==> src/rtl/gate_seq.sv <==
// rtl/gate_seq.sv - garbled-gate evaluation sequencer between gate decoder, label_ctl and AES
module gate_seq #(
    parameter int LABEL_W = 128,
    parameter int TIMEOUT = 1024
) (
    input  logic               clk,
    input  logic               rst,
    input  logic [1:0]         gate_type,
    input  logic               id_1_strobe,
    input  logic               id_2_strobe,
    input  logic               ctxt_strobe,
    input  logic [1:0]         ctxt_idx,
    input  logic [LABEL_W-1:0] ctxt,
    input  logic               gate_id_strobe,
    input  logic               l_ctl_done,
    input  logic [LABEL_W-1:0] label_out,
    input  logic [1:0]         ctxt_point,
    input  logic               aes_done,
    input  logic [LABEL_W-1:0] aes_out,
    output logic               aes_start,
    output logic               l_ctl_store,
    output logic [LABEL_W-1:0] new_label,
    output logic               busy,
    output logic               error,
    input  logic               err_clear,
    output logic [23:0]        gates_done
);
    localparam int TW = $clog2(TIMEOUT + 1);
    localparam logic [1:0] G_AND = 2'd0;
    localparam logic [1:0] G_BUF = 2'd2;
    localparam logic [1:0] G_BAD = 2'd3;

    typedef enum logic [2:0] {
        IDLE, FETCH, AES_START, AES_WAIT, CTXT_WAIT, ID_WAIT, STORE
    } state_t;

    state_t             state, state_n;
    logic [1:0]         gtype;
    logic [1:0]         pt;
    logic [LABEL_W-1:0] cbuf [4];
    logic [3:0]         ctxt_valid;
    logic               gid_pending;
    logic [TW-1:0]      timer;

    logic               err_set, label_we, abort, timed, id_strobe;
    logic               ctxt_bypass, gid_set, clear_buf;
    logic [LABEL_W-1:0] label_n, ctxt_word;

    assign aes_start   = (state == AES_START);
    assign l_ctl_store = (state == STORE);
    assign busy        = (state != IDLE);
    assign id_strobe   = id_1_strobe | id_2_strobe;
    assign timed       = (state == FETCH) || (state == AES_WAIT) || (state == CTXT_WAIT);
    // A ciphertext arriving in the same cycle it is needed is used directly.
    assign ctxt_bypass = ctxt_strobe && (ctxt_idx == pt);
    assign ctxt_word   = ctxt_bypass ? ctxt : cbuf[pt];
    assign gid_set     = gate_id_strobe && timed || gate_id_strobe && (state == AES_START);
    assign clear_buf   = (state == STORE) || abort;

    always_comb begin
        state_n  = state;
        err_set  = 1'b0;
        label_we = 1'b0;
        label_n  = new_label;
        abort    = 1'b0;
        case (state)
            IDLE: begin
                if (id_strobe && gate_type == G_BAD)
                    err_set = 1'b1;
                else if ((gate_type == G_BUF && id_1_strobe) ||
                         (gate_type != G_BUF && id_2_strobe))
                    state_n = FETCH;
                if (gate_id_strobe)
                    err_set = 1'b1;
            end
            FETCH: if (l_ctl_done) begin
                label_we = 1'b1;
                label_n  = label_out;
                state_n  = (gtype == G_AND) ? AES_START : ID_WAIT;
            end
            AES_START: state_n = AES_WAIT;
            AES_WAIT: if (aes_done) begin
                label_we = 1'b1;
                if (ctxt_valid[pt]) begin
                    label_n = aes_out ^ cbuf[pt];
                    state_n = ID_WAIT;
                end else begin
                    label_n = aes_out;
                    state_n = CTXT_WAIT;
                end
            end
            CTXT_WAIT: if (ctxt_valid[pt] || ctxt_bypass) begin
                label_we = 1'b1;
                label_n  = new_label ^ ctxt_word;
                state_n  = ID_WAIT;
            end
            ID_WAIT: if (gid_pending || gate_id_strobe) state_n = STORE;
            STORE: state_n = IDLE;
            default: state_n = IDLE;
        endcase

        if (timed && state_n == state && timer == TW'(TIMEOUT - 1)) begin
            abort   = 1'b1;
            err_set = 1'b1;
            state_n = IDLE;
        end
        if (state != IDLE && id_strobe)
            err_set = 1'b1;
        if (ctxt_strobe && ctxt_valid[ctxt_idx] && state != STORE)
            err_set = 1'b1;
        if (gate_id_strobe && state != IDLE && (gid_pending || state == STORE))
            err_set = 1'b1;
    end

    always_ff @(posedge clk) begin
        if (rst) begin
            state       <= IDLE;
            gtype       <= G_AND;
            pt          <= 2'd0;
            new_label   <= '0;
            error       <= 1'b0;
            gates_done  <= 24'd0;
            ctxt_valid  <= 4'd0;
            gid_pending <= 1'b0;
            timer       <= '0;
        end else begin
            state <= state_n;
            if (state == IDLE && state_n == FETCH)
                gtype <= gate_type;
            if (state == FETCH && l_ctl_done)
                pt <= ctxt_point;
            if (label_we)
                new_label <= label_n;
            error <= err_set | (error & ~err_clear);
            if (state == STORE)
                gates_done <= gates_done + 24'd1;
            // A strobe in the clearing cycle belongs to the next gate, so set wins.
            ctxt_valid <= (clear_buf ? 4'd0 : ctxt_valid) |
                          (ctxt_strobe ? (4'd1 << ctxt_idx) : 4'd0);
            if (clear_buf)
                gid_pending <= 1'b0;
            else if (gid_set)
                gid_pending <= 1'b1;
            if (!timed || state_n != state)
                timer <= '0;
            else
                timer <= timer + TW'(1);
        end
    end

    always_ff @(posedge clk) begin
        if (ctxt_strobe)
            cbuf[ctxt_idx] <= ctxt;
    end
endmodule

==> config.mk <==
export PLATFORM = ihp-sg13g2
export DESIGN_NAME = gate_seq
export DESIGN_NICKNAME = d
export VERILOG_FILES = /design/src/rtl/gate_seq.sv
export SDC_FILE = /design/constraint.sdc
export NUM_CORES = 1
export LEC_CHECK = 0
export ABC_AREA = 0
export BUFFER_PORTS_ARGS = -buffer_cell sg13g2_buf_4
export CORE_ASPECT_RATIO = 0.5
export CORE_MARGIN = 24
export CORE_UTILIZATION = 25
export CTS_BUF_LIST = sg13g2_buf_8
export DETAILED_ROUTE_END_ITERATION = 10
export GPL_TIMING_DRIVEN = 0
export HOLD_SLACK_MARGIN = 0.1
export PLACE_DENSITY_LB_ADDON = 0.2
export SLEW_MARGIN = 30
export SYNTH_ARGS = -nofsm -noshare
export SYNTH_HDL_FRONTEND = slang
export SYNTH_SLANG_ARGS = --single-unit
export TNS_END_PERCENT = 100
==> constraint.sdc <==
create_clock -name clk -period 1.7 [get_ports clk]
set_clock_uncertainty 0.1 [all_clocks]
set_input_delay 0.34 -clock clk [delete_from_list [all_inputs] [get_ports clk]]
set_output_delay 0.34 -clock clk [all_outputs]
set_load 0.02 [all_outputs]
Yosys cells after proc, flatten, opt, wreduce, memory -nomap -nowiden
Memory sizes are Yosys's and may differ from the RTL's. A register that Yosys moved wholly into a read port is not among the register bits.
Index checks and enable logic that the tools add are counted.
{"block": "word_totals", "in_bits": 399, "reg_bits": 176, "wordCells": 110, "rom_bits": 0, "out_inout_bits": 156, "memories": 1, "latchBits": 0, "ramBits": 512}
{"name": "cbuf", "depth": 4, "word_bits": 128, "read_ports": 1, "rd_ports_with_merged_regs": 1, "wr": 1, "line": "40", "source": "logic [LABEL_W-1:0] cbuf [4];"}
{"block": "op_classes", "reduce_logical": 32, "n_lt_le_gt_ge": 2, "muxes": 38, "n_mul": 0, "div_mod_pow": 0, "addsub": 2, "n_eq_ne": 18, "shifts": 1, "bitwise": 7}
{"cell": "$mux 128", "count": 5}
{"cell": "$pmux 128 s3", "count": 1}
{"cell": "$xor 128x128->128", "count": 2}
{"cell": "$add 24x1->24 const B", "count": 1}
{"cell": "$mux 3", "count": 8}
{"cell": "$pmux 3 s6", "count": 1}
{"cell": "$mux 1", "count": 16}
{"cell": "$logic_and 1x1->1", "count": 15}
{"cell": "$add 11x1->11 const B", "count": 1}
{"cell": "$eq 11x10->1 const B", "count": 1}
{"cell": "$eq 3x3->1 const B", "count": 3}
{"cell": "$logic_or 1x1->1", "count": 9}
{"cell": "$mux 4", "count": 2}
{"cell": "$eq 3x1->1 const B", "count": 2}
{"cell": "$eq 3x2->1 const B", "count": 2}
{"cell": "$lt 2x3->1 const B", "count": 2}
{"cell": "$ne 2x2->1 const B", "count": 3}
{"cell": "$reduce_bool 3->1", "count": 2}
{"cell": "$reduce_and 5->1", "count": 1}
{"cell": "$bmux 1 s2", "count": 2}
{"cell": "$eq 2x2->1 const B", "count": 2}
{"cell": "$mux 2", "count": 2}
{"cell": "$or 4x4->4", "count": 1}
{"cell": "$reduce_or 2->1", "count": 2}
{"cell": "other kinds (13)", "count": 14}

Longest topological paths before layout
Gate-level depths: netlist (run 1).
{"block": "logic_depth", "word_depth": 14, "depth_mapped": 12, "mapped_depth_nobuf": 6}

Worst setup path after synthesis (run 1)
OpenSTA, ideal clock, no wires.
{"block": "synth_timing", "path_type": "input to register", "from": "input port ctxt_idx[1]", "to": "register new_label[100]", "setup_time_ns": 0.129, "arrival_ns": 1.312, "slack_ns": 0.159, "required_ns": 1.471, "path_stages": 11, "path_buffers": 5, "path_cell_list": "buf_4 xor2_1 nor4_1 a221oi_1 buf_4 nor2b_2 buf_8 buf_16 buf_16 o21ai_1 o21ai_1"}
{"block": "synth_via", "elab_chain_len": 6, "elab_cells_between_ends": 11, "cone_classes": "eq/ne (2); mux (5); bitwise (1); reduce/logical (3)"}
{"element": "start: declaration", "line": "12", "source": "input logic [1:0] ctxt_idx,"}
{"element": "$eq 2x2->1 *", "line": "55", "source": "assign ctxt_bypass = ctxt_strobe && (ctxt_idx == pt);"}
{"element": "$logic_and 1x1->1 *", "line": "55"}
{"element": "$logic_or 1x1->1 or $mux 128 (tied branches)", "line": "92, 56"}
{"element": "$mux 1 or $xor 128x128->128 (tied branches)", "line": "92, 94"}
{"element": "$pmux 1 s3 or $mux 128 (tied branches)", "line": "66, 92"}
{"element": "$reduce_and 5->1 (no line) or $pmux 128 s3 (tied branches)"}
{"element": "end signal: assignment", "line": "133", "source": "new_label <= label_n;"}
{"element": "end: declaration", "line": "22", "source": "output logic [LABEL_W-1:0] new_label,"}
Mark *: on every way between the ends. The rest lies on a longest branch, timed or not. The select of a mux whose other input is x is not followed.
A chain may end at the register's enable or synchronous reset.

Final worst setup path (run 1)
{"block": "layout_timing", "from": "register state[2]", "to": "register new_label[21]"}
{"block": "layout_via", "elab_chain_len": 3, "elab_cells_between_ends": 10, "cone_classes": "eq/ne (6); mux (2); reduce/logical (2)"}
{"element": "start: declaration", "line": "37", "source": "state_t state, state_n;"}
{"element": "start signal: assignment", "line": "127", "source": "state <= state_n;"}
{"element": "$eq 3x3->1 (tied with other cells)", "line": "66", "source": "case (state)"}
{"element": "$pmux 1 s3 (tied with other cells)", "line": "66"}
{"element": "$reduce_and 5->1 (no line)"}
Several ways; a longest one is shown, not always the timed one.

==> summary.txt, run 1 <==
STA
  • Worst setup margin: -23.9 ps
  • Pins Over Slew Limit: 0
  • Max-fanout violation count: 1
  • RSZ-0062 raised after global routing: yes
  • Hold Fails Final Rpt: 0
  • Final Cycle Share: 1.01
  • Finish-stage setup viols: 1
  • Min Tclk post-route: 1720 ps
  • Setup_tns: -23.9 ps
  • Worst hold slack: 183 ps
  • FMAX: 580 MHz
  • Worst slew pin tran: 409 ps
  • Rel. slew slack: 0.837

Floorplan
  • Tapcells inserted: 0
  • Starting density of the core: 0.253
  • Die X-Extent: 776 µm
  • Die Area: 319,000 µm²
  • Boundary pin count: 555
  • Core area: 261,000 µm²
  • Row count: 95
  • Chip Height: 412 µm

Drt
  • WL/cell: 39.0 µm
  • Post-route ant nets: 0
  • DR vias: 28,800
  • DRT iter0 DRCs: 1,615
  • DRT Pass-1 Iters: 5
  • Post-route DRC: 0
  • Vias/cell: 5.80
  • Routed WL: 193,000 µm

Setup path
  • RR Endpoint: new_label[21]$_SDFFE_PP0P_
  • CP startpoint: state[2]$_SDFF_PP0_
  • Critical path type: flip-flop to flip-flop
  • CP Buf/Inv Count: 8
  • Crit-path cells: buf_8 -> nor2b_2 -> nor2b_2 -> a221oi_1 -> buf_4 -> nor2b_2 -> buf_8 -> buf_2 -> buf_8 -> buf_8 -> buf_8 -> buf_16 -> o21ai_1 -> o21ai_1
  • Worst setup SP type: flip-flop
  • R2R Path Start: state[2]$_SDFF_PP0_
  • Family with the most delay on the worst path: buffers and inverters
  • Critical Path Max Stage Delay: 190 ps
  • WP data required: 1890 ps
  • Setup crit end kind: flip-flop
  • Worst EP arrival: 1920 ps
  • Crit path to: new_label[21]$_SDFFE_PP0P_
  • Worst path most repeated cell: buf_8
  • Worst reg-to-reg path cell count: 14
  • Setup slack, reg-to-reg: -20 ps
  • Slowest cell on the critical path: dfrbpq_2
  • Crit. path cell count: 14
  • Largest fanout on the critical path: 8

Status
  • Failing checks: fanout limit, setup timing
  • Status: finished with violations

CTS
  • Worst-path clk slew: 30 ps
  • CTS sink count: 690
  • Total clock buffers created by CTS: 104
  • Clock latency on the worst-skew pair: 430 ps
  • Cell chosen for the clock root: buf_8
  • CTS tree: built
  • Clk buf depth: 3
  • H-tree levels: 4

Synth
  • Synth area leader: dfrbpq_1
  • Synth Warn #: 1
  • Register bit total from synthesis: 690
  • Yosys top cell area share: 0.511
  • Mapped cell area: 66,200 µm²
  • Mapped Cells: 3,074
  • Share of the yosys chip area belonging to registers: 0.511
  • Synthesized area per cell: 21.5 µm²
  • Synth cell types: 37
  • Largest cells by area after synthesis: dfrbpq_1, mux2_1, mux4_1, nor2_1, o21ai_1

Final layout
  • Diode count: 0
  • Final Instance Count excl. Fillers: 4,956
  • Share of layout cells above drive strength 1: 0.192
  • Commonest non-fill, non-tap cells in the layout: tiehi, dfrbpq_1, mux2_1
  • Commonest non-fill, non-tap cell in the layout: tiehi
  • Nets: 5,344
  • Layout area overhead: 38.7%

Global routing
  • Grt ovf: 0
  • Initial antenna violation count: 4
  • Grt Metal4 use: 0.00229
  • Metal3 usage: 0.112
  • Total track usage: 0.0764
  • Number of global-route vias before repair: 30,700
  • Metal2 usage: 0.199
  • Pin count of the biggest net entering global routing: 17
  • First-pass GRT wire length: 273,000 µm
  • Top Usage Layer GRT: Metal2

Placement
  • DP Wirelength: 149,000 µm
  • DP Worst Slack: -1040 ps
  • Gp weighted congestion: 0.496
  • Inst Count DP: 4,380
  • Buffers on Ports: 422

Pwr
  • Pwr Density: 462 nW/µm²
  • Clock Power Share: 0.222
  • Flop pwr share: 0.609
  • Internal power: 34.0 mW
  • Maximum VDD drop: 11,400 µV
  • P_leak: 11,300 nW
  • Gate power share: 0.170
  • Sw Ratio: 0.196
  • NetSw: 8.32 mW

Hold path
  • Min-delay worst type: input pin to flip-flop

Run
  • Max-cap viol count: 0
[metrics by stage]
step | util | instance area, µm² | power (mW)
after floorplan | - | 71200 | 29.8
after global placement | 0.296 | 77300 | 31.8
after detailed placement | 0.301 | 78700 | 32.1
after CTS | 0.346 | 90300 | 42.5
after global routing | 0.351 | 91800 | 44.0
final | 0.351 | 91800 | 42.4
[synth_stat cells (all sizes together)]
cell type  instances
and4               2
buf              366
nor4               4
or2                2
xor2             145
inv                8
a221oi           130
nor3              10
mux4             130
nand2            153
a21oi             10
xnor2             18
nor2b             17
o21ai            260
nand3             11
and2               8
nand3b             3
nor2             432
nand4              8
a21o               6
mux2             642
dfrbpq           690
nand2b            12
and3               3
tiehi              1
a22oi              3
[worst register-to-register path: stages (launching register included)]
cell	delay [ps]
dfrbpq_2	190
buf_8	70
nor2b_2	100
nor2b_2	180
a221oi_1	110
buf_4	110
nor2b_2	90
buf_8	90
buf_2	80
buf_8	70
buf_8	70
buf_8	80
buf_16	80
o21ai_1	100
o21ai_1	60
[worst min-delay path by stage]
stage | start | cells after the start | endpoint | slack [ps]
after floorplan | gtype[0]$_SDFFE_PP0P_ | 2 | gtype[0]$_SDFFE_PP0P_ | 180
after global placement | new_label[90]$_SDFFE_PP0P_ | 2 | new_label[90]$_SDFFE_PP0P_ | 200
after detailed placement | gtype[1]$_SDFFE_PP0P_ | 2 | gtype[1]$_SDFFE_PP0P_ | 200
after CTS | aes_out[127] | 5 | new_label[127]$_SDFFE_PP0P_ | 100
after global routing | aes_out[47] | 5 | new_label[47]$_SDFFE_PP0P_ | 110
final | aes_out[47] | 5 | new_label[47]$_SDFFE_PP0P_ | 180
[power by group through the flow]
stage / combinational (mW) / clock (mW) / sequential, mW
floorplan: 4.00 / 0 / 25.8
global placement: 5.87 / 0 / 25.9
detailed placement: 6.09 / 0 / 26.0
CTS: 7.05 / 9.66 / 25.8
global route: 7.76 / 10.3 / 26.0
finish: 7.18 / 9.40 / 25.8
[sequential cells by signal, summed over array words and instances (netlist names), named ones only]
name         cells
gid_pending      1
pt               2
error            1
gtype            2
new_label      128
cbuf           512
gates_done      24
ctxt_valid       4
timer           11
state            3
[timing repair]
| item | 4_1_cts | 5_1_grt |
|---|---|---|
| setup buffers | 38 | 36 |
| hold endpoints to repair | 654 | 1 |
| hold buffers | 394 | 1 |
| resized for setup | 359 | 155 |
| pin swaps | 60 | 87 |
| setup endpoints to repair | 226 | 170 |
[cells by family (layout without fill, tap and decap cells)]
kind of cell              count (synthesis)  count (layout)  synth area share
xor gates and xnor gates                163             163            0.0358
AOI/OAI and AO/OA                       409             409            0.0672
DFF                                     690             690             0.511
muxes                                   772             772             0.251
buffers and inverters                   374            1567            0.0580
other                                     1             690          0.000110
and+or+nand+nor                         665             665            0.0770
[layer usage]
layer	wire, µm	vias to the layer above	share of wire
Metal1	-	14600	-
Metal2	112000	13600	0.58
Metal3	76900	573	0.40
Metal4	4380	2	0.023
Metal5	1	-	0.0000052
[layout make-up]
type | instances | area (µm²)
tie cells | 690 | 5010
fillers | 16200 | 169000
repair buffers | 1085 | 17200
multi-input cells | 2009 | 28600
plain buffers | 357 | 4340
flip-flops and latches | 690 | 33800
clock inverters | 4 | 25.4
inverters | 8 | 49.0
clock buffers | 113 | 2670
Power figures use the tool's default switching activity.
==> run 2, diff against run 1 <==
Settings changed: CAP_MARGIN set to 20, CORE_ASPECT_RATIO 0.5 to unset.
Clock period 1.7 ns to 2.1 ns, I/O delays scaled along.
==> run 2 against run 1 <==
  * The flow finishes with violations (fanout limit)
  * Final cell count shrank 4.4%
  * Clock-buffer cell count is the same
  * Core utilization decreased by 2.5 points
  * Die area fell by 0.94%
  * Register-to-register slack improved by 170 ps
  * Critical path depth down 2
  * Via count down 5.7%
  * Cell area fell by 6.6%
  * Power shrank 20%
  * Worst setup slack better by 170 ps
  * Sequential power shrank 19%
  * Highest routed layer unchanged
==> summary.txt, run 2 (synthesis results as in run 1) <==
Status
  • Status: finished with violations
  • Failing checks: fanout limit

STA
  • FMAX: 511 MHz (-12%)
  • RSZ-0062 raised after global routing: yes
  • Max-fanout violation count: 1 (unchanged)
  • Worst hold slack: 165 ps (-17.2 ps)
  • Setup_tns: 0 ps (+23.9 ps)
  • Final Cycle Share: 0.931 (-0.0831)
  • Rel. slew slack: 0.817 (-0.0200)
  • Finish-stage setup viols: 0 (-1)
  • Worst slew pin tran: 459 ps (+50.1 ps)
  • Hold Fails Final Rpt: 0 (unchanged)
  • Min Tclk post-route: 1960 ps (+231 ps)
  • Pins Over Slew Limit: 0 (unchanged)
  • Worst setup margin: 145 ps (+169 ps)

Global routing
  • Number of global-route vias before repair: 29,300 (-4.6%)
  • Total track usage: 0.0790 (+0.00262)
  • Grt ovf: 0 (unchanged)
  • First-pass GRT wire length: 271,000 µm (-0.67%)
  • Pin count of the biggest net entering global routing: 17 (unchanged)
  • Initial antenna violation count: 12 (+8)

Setup path
  • WP data required: 2290 ps (+400 ps)
  • Worst setup SP type: flip-flop
  • Largest fanout on the critical path: 8 (unchanged)
  • Critical path type: flip-flop to flip-flop
  • Worst EP arrival: 2140 ps (+220 ps)
  • Setup crit end kind: flip-flop

Drt
  • Post-route ant nets: 0 (unchanged)
  • Routed WL: 198,000 µm (+2.3%)
  • Metal2 wire length: 98,400 µm (-12%)
  • Post-route DRC: 0 (unchanged)
  • WL/cell: 41.7 µm (+7.0%)
  • DR vias: 27,100 (-5.7%)
  • Vias/cell: 5.73 (-1.3%)
  • DRT iter0 DRCs: 1,251 (-23%)
  • Metal4 routed WL: 2600 µm (-41%)
  • DRT Pass-1 Iters: 5 (unchanged)
  • Metal3 wire length: 96,500 µm (+25%)

Floorplan
  • Boundary pin count: 555 (unchanged)
  • Core area: 262,000 µm² (+0.46%)
  • Die Area: 316,000 µm² (-0.94%)
  • Starting density of the core: 0.252 (-0.00116)
  • Chip Height: 562 µm (+37%)
  • Row count: 135 (+42%)
  • Die X-Extent: 562 µm (-27%)
  • Tapcells inserted: 0 (unchanged)

Placement
  • DP Worst Slack: -1020 ps (+25.0 ps)
  • Buffers on Ports: 422 (unchanged)
  • DP Wirelength: 156,000 µm (+4.4%)
  • Inst Count DP: 4,380 (unchanged)
  • Gp weighted congestion: 0.571 (+15%)
  • Placed cell area: 78,700 µm² (unchanged)

Final layout
  • Max reg flops: 512 (unchanged)
  • Final Core Density: 0.327 (-0.0248)
  • Layout area overhead: 29.5%
  • Biggest regs: cbuf x512, new_label x128, gates_done x24
  • Fin area: 85,700 µm² (-6.6%)
  • Commonest non-fill, non-tap cell in the layout: tiehi
  • Commonest non-fill, non-tap cells in the layout: tiehi, dfrbpq_1, mux2_1
  • Final Instance Count excl. Fillers: 4,737 (-4.4%)
  • Nets: 5,116 (-4.3%)
  • Share of layout cells above drive strength 1: 0.172 (-0.0204)
  • Top reg by flops: cbuf

CTS
  • Cell chosen for the clock root: buf_8
  • Total clock buffers created by CTS: 106 (+1.9%)
  • H-tree levels: 4 (unchanged)
  • Clock latency on the worst-skew pair: 420 ps (about the same)
  • Worst-path clk slew: 40 ps (about the same)
  • CTS tree: built
  • Clk buf depth: 3 (unchanged)
  • CTS sink count: 690 (unchanged)

Hold path
  • Min-delay worst type: input pin to flip-flop

Run
  • Max-cap viol count: 0 (unchanged)

Pwr
  • P_leak: 11,600 nW (+2.4%)
  • Total power: 33.9 mW (-20%)
  • Maximum VDD drop: 4910 µV (-57%)
  • Pwr Density: 395 nW/µm² (-14%)
[run 2: cell count changes in the layout (fill, tap and decap cells not counted), sizes merged]
cell         previous run  this run
antennanp               0         1
buf                  1161      1115
inv                    12        22
dlygate4sd3           394       210
[run 2: per-layer routing]
metal,up-vias,global-route usage,part of all wire
Metal1,14200,-,-
Metal2,12600,0.178,0.50
Metal3,363,0.141,0.49
Metal4,10,0.000220,0.013
Metal5,-,0,0.00039
[run 2: cell type report]
type / count / area [µm²]
buffer: 365 / 3880
sequential: 690 / 33800
clock buffer: 113 / 2670
clock inverter: 14 / 90.7
fill: 16800 / 177000
multi-input combinational: 2009 / 28500
antenna: 1 / 5.44
tie: 690 / 5010
timing repair buffer: 847 / 11700
inverter: 8 / 43.5
[run 2: worst max-delay path, stage by stage (launching register included)]
cell      delay, ps
dfrbpq_1        170
buf_4            80
buf_4            80
buf_2           110
and2_1           80
buf_2            90
nor3_2          110
buf_2           210
buf_2           230
buf_2           160
buf_2           170
a221oi_1        120
o21ai_1          90
[run 2: repair_timing]
item,CTS,global route
hold endpoints to repair,337,24
pin swaps,1,4
setup endpoints to repair,130,120
gates resized for setup,88,61
hold buffers,196,14
setup buffers,10,11
[run 2: final timing paths]
| path | from | to | slack [ps] | cells past startpoint |
|---|---|---|---|---|
| max | state[1]$_SDFF_PP0_ | new_label[4]$_SDFFE_PP0P_ | 140 | 12 |
| min | label_out[2] | new_label[2]$_SDFFE_PP0P_ | 170 | 3 |
| max reg2reg | state[1]$_SDFF_PP0_ | new_label[4]$_SDFFE_PP0P_ | 140 | 12 |
| min reg2reg | new_label[12]$_SDFFE_PP0P_ | new_label[12]$_SDFFE_PP0P_ | 210 | 2 |
[run 2: power breakdown]
part | switching (mW) | internal [mW] | total [mW]
combinational | 2.29 | 2.99 | 5.28
clock | 3.71 | 3.99 | 7.71
sequential | 0.694 | 20.2 | 20.9
==> run 3, diff against run 2 <==
Settings changed: CORE_UTILIZATION 25 to 45, TNS_END_PERCENT 100 to unset.
==> run 3 against run 2 <==
  * The run still ends with fanout limit unresolved
  * Critical path depth unchanged
  * Non-clock buffer count fell by 217
  * Core utilization is 24 points higher
  * Sequential power about the same
  * Via count decreased by 1.7%
  * Die area fell by 41%
  * Critical path type unchanged
  * Largest power group unchanged
==> summary.txt, run 3 (synthesis results as in run 1) <==
Global routing
  • Pin count of the biggest net entering global routing: 17 (unchanged)
  • Top Usage Layer GRT: Metal2
  • Initial antenna violation count: 2 (-10)
  • Metal2 usage: 0.269 (+0.0909)
  • Total track usage: 0.114 (+0.0353)
  • Metal3 usage: 0.191 (+0.0508)
  • First-pass GRT wire length: 237,000 µm (-13%)
  • Number of global-route vias before repair: 28,100 (-4.0%)
  • Grt ovf: 0 (unchanged)
  • Grt Metal4 use: 0.00353 (+0.00331)

CTS
  • CTS tree: built
  • Total clock buffers created by CTS: 104 (-1.9%)
  • H-tree levels: 4 (unchanged)
  • Cell chosen for the clock root: buf_8
  • Clk buf depth: 3 (unchanged)
  • Worst-path clk slew: 30 ps (about the same)
  • CTS sink count: 690 (unchanged)
  • Clock latency on the worst-skew pair: 390 ps (-30 ps)

Setup path
  • Worst EP arrival: 2170 ps (+30 ps)
  • R2R Path Start: state[2]$_SDFF_PP0_
  • Setup slack, reg-to-reg: 80 ps (-60 ps)
  • Critical Path Max Stage Delay: 220 ps (about the same)
  • Worst setup SP type: flip-flop
  • RR Endpoint: new_label[87]$_SDFFE_PP0P_
  • Critical path type: flip-flop to flip-flop
  • Crit-path cells: buf_16 -> buf_2 -> nor2b_2 -> nor2b_2 -> buf_8 -> nor3_2 -> buf_8 -> buf_4 -> buf_1 -> buf_1 -> a221oi_1 -> o21ai_1
  • Largest fanout on the critical path: 8 (unchanged)
  • Worst reg-to-reg path cell count: 12 (unchanged)
  • Setup crit end kind: flip-flop
  • Slowest cell on the critical path: buf_1
  • WP data required: 2260 ps (-30 ps)

Final layout
  • Final Core Density: 0.565 (+0.238)
  • Fin area: 81,800 µm² (-4.6%)
  • Top reg by flops: cbuf
  • Nets: 4,897 (-4.3%)
  • Commonest non-fill, non-tap cells in the layout: dfrbpq_1, tiehi, mux2_1
  • Layout area overhead: 23.6%
  • Biggest regs: cbuf x512, new_label x128, gates_done x24
  • Fill cells: 7,562 (-55%)
  • Area of the multi-input gates: 28,500 µm² (about the same)
  • Max reg flops: 512 (unchanged)
  • Final Instance Count excl. Fillers: 4,508 (-4.8%)
  • Diode count: 0 (-1)
  • Share of layout cells above drive strength 1: 0.172 (-0.000180)
  • Storage cell area: 33,800 µm² (about the same)

STA
  • Pins Over Slew Limit: 0 (unchanged)
  • Finish-stage setup viols: 0 (unchanged)
  • RSZ-0062 raised after global routing: no
  • Max-fanout violation count: 1 (unchanged)
  • Rel. slew slack: 0.821 (+0.00415)
  • Final Cycle Share: 0.961 (+0.0304)
  • Worst slew pin tran: 449 ps (-10.4 ps)
  • Min Tclk post-route: 2020 ps (+63.9 ps)
  • Hold Fails Final Rpt: 0 (unchanged)
  • FMAX: 495 MHz (-3.2%)
  • Worst setup margin: 81.0 ps (-63.9 ps)

Pwr
  • Pwr Density: 404 nW/µm² (+2.4%)
  • P_leak: 4490 nW (-61%)
  • Total power: 33.1 mW (-2.3%)
  • Maximum VDD drop: 7110 µV (+45%)

Hold path
  • Worst Hold End: cbuf[3][91]$_DFFE_PP_
  • Hold Crit Depth: 2 (-1)
  • Hold Startpoint: ctxt[91]
  • Min-delay worst type: input pin to flip-flop

Drt
  • Routed WL: 167,000 µm (-15%)
  • Vias/cell: 5.91 (+3.3%)
  • Post-route ant nets: 0 (unchanged)
  • Post-route DRC: 0 (unchanged)
  • WL/cell: 37.1 µm (-11%)
  • DRT iter0 DRCs: 1,350 (+7.9%)
  • DRT Pass-1 Iters: 4 (-1)
  • DR vias: 26,700 (-1.7%)

Floorplan
  • Tapcells inserted: 0 (unchanged)
  • Die Area: 186,000 µm² (-41%)
  • Starting density of the core: 0.457 (+0.205)
  • Die X-Extent: 431 µm (-23%)
  • Core area: 145,000 µm² (-45%)
  • Boundary pin count: 555 (unchanged)
  • Row count: 100 (-26%)
  • Chip Height: 431 µm (-23%)

Placement
  • DP Wirelength: 134,000 µm (-14%)
  • DP Worst Slack: -611 ps (+407 ps)
  • Gp weighted congestion: 0.571 (about the same)
  • Inst Count DP: 4,380 (unchanged)
  • Buffers on Ports: 422 (unchanged)
  • Placed cell area: 78,700 µm² (unchanged)

Status
  • Failing checks: fanout limit
  • Status: finished with violations

Run
  • Max-cap viol count: 0 (unchanged)
## run 3: cell count changes in the layout (fill, tap and decap cells not counted), moves of 2 or more
| cell | change |
|---|---|
| dlygate4sd3_1 | -202 |
| dfrbpq_2 | -2 |
| dfrbpq_1 | +2 |
| inv_2 | -4 |
| buf_1 | +18 |
| buf_8 | -17 |
| buf_16 | -2 |
| buf_4 | -8 |
| inv_1 | -7 |
| buf_2 | -6 |
## run 3: where the power goes
part | internal (mW) | switching (mW) | total [mW]
Clock | 3.96 | 3.40 | 7.36
Sequential | 20.2 | 0.702 | 20.9
Combinational | 2.72 | 2.12 | 4.84
Total | 26.9 | 6.22 | 33.1
## run 3: worst max path at each step
stage / startpoint / end / slack, ps
after global placement: ctxt_strobe / cbuf[3][70]$_DFFE_PP_ / 30
after detailed placement: rst / new_label[72]$_SDFFE_PP0P_ / -610
after global routing: flip-flop / new_label[3]$_SDFFE_PP0P_ / 0.9
after floorplan: ctxt_idx[1] / new_label[100]$_SDFFE_PP0P_ / 480
after CTS: state[2]$_SDFF_PP0_ / new_label[53]$_SDFFE_PP0P_ / 30
final: state[2]$_SDFF_PP0_ / new_label[87]$_SDFFE_PP0P_ / 80
## run 3: through the flow
stage          TNS (ps)  hold WS (ps)
3_3_place_gp          0           196
4_1_cts               0           105
5_1_grt               0           101
3_5_place_dp     -56380           200
2_1_floorplan         0           183
6_report              0           177
## run 3: repair_timing
item,CTS,global route
cloned,0,0
endpoints found under the setup margin,108,94
hold endpoints to repair,7,3
hold buffers,5,3
setup buffers,2,2
resized for setup,48,36
## run 3: worst max-delay path, delay by kind of cell, from the launching register on
kind	cells	cell delay [ps]
compound gates	2	250
simple gates	3	350
flops	1	200
buf+inv	7	960
## run 3: layer usage
layer	routed length [µm]	part of all wire	vias up
Metal5	324	0.0019	-
Metal4	4060	0.024	12
Metal3	76900	0.46	524
Metal2	86200	0.51	12400
Metal1	-	-	13700
## run 3: layout make-up
cell class,count,area share
Timing Repair Buffer,629,0.0968
Multi-Input combinational cell,2009,0.349
Inverter,8,0.000555
Clock inverter,3,0.000266
Buffer,366,0.0465
Sequential cell,690,0.413
Clock buffer,113,0.0326
Tie cell,690,0.0612
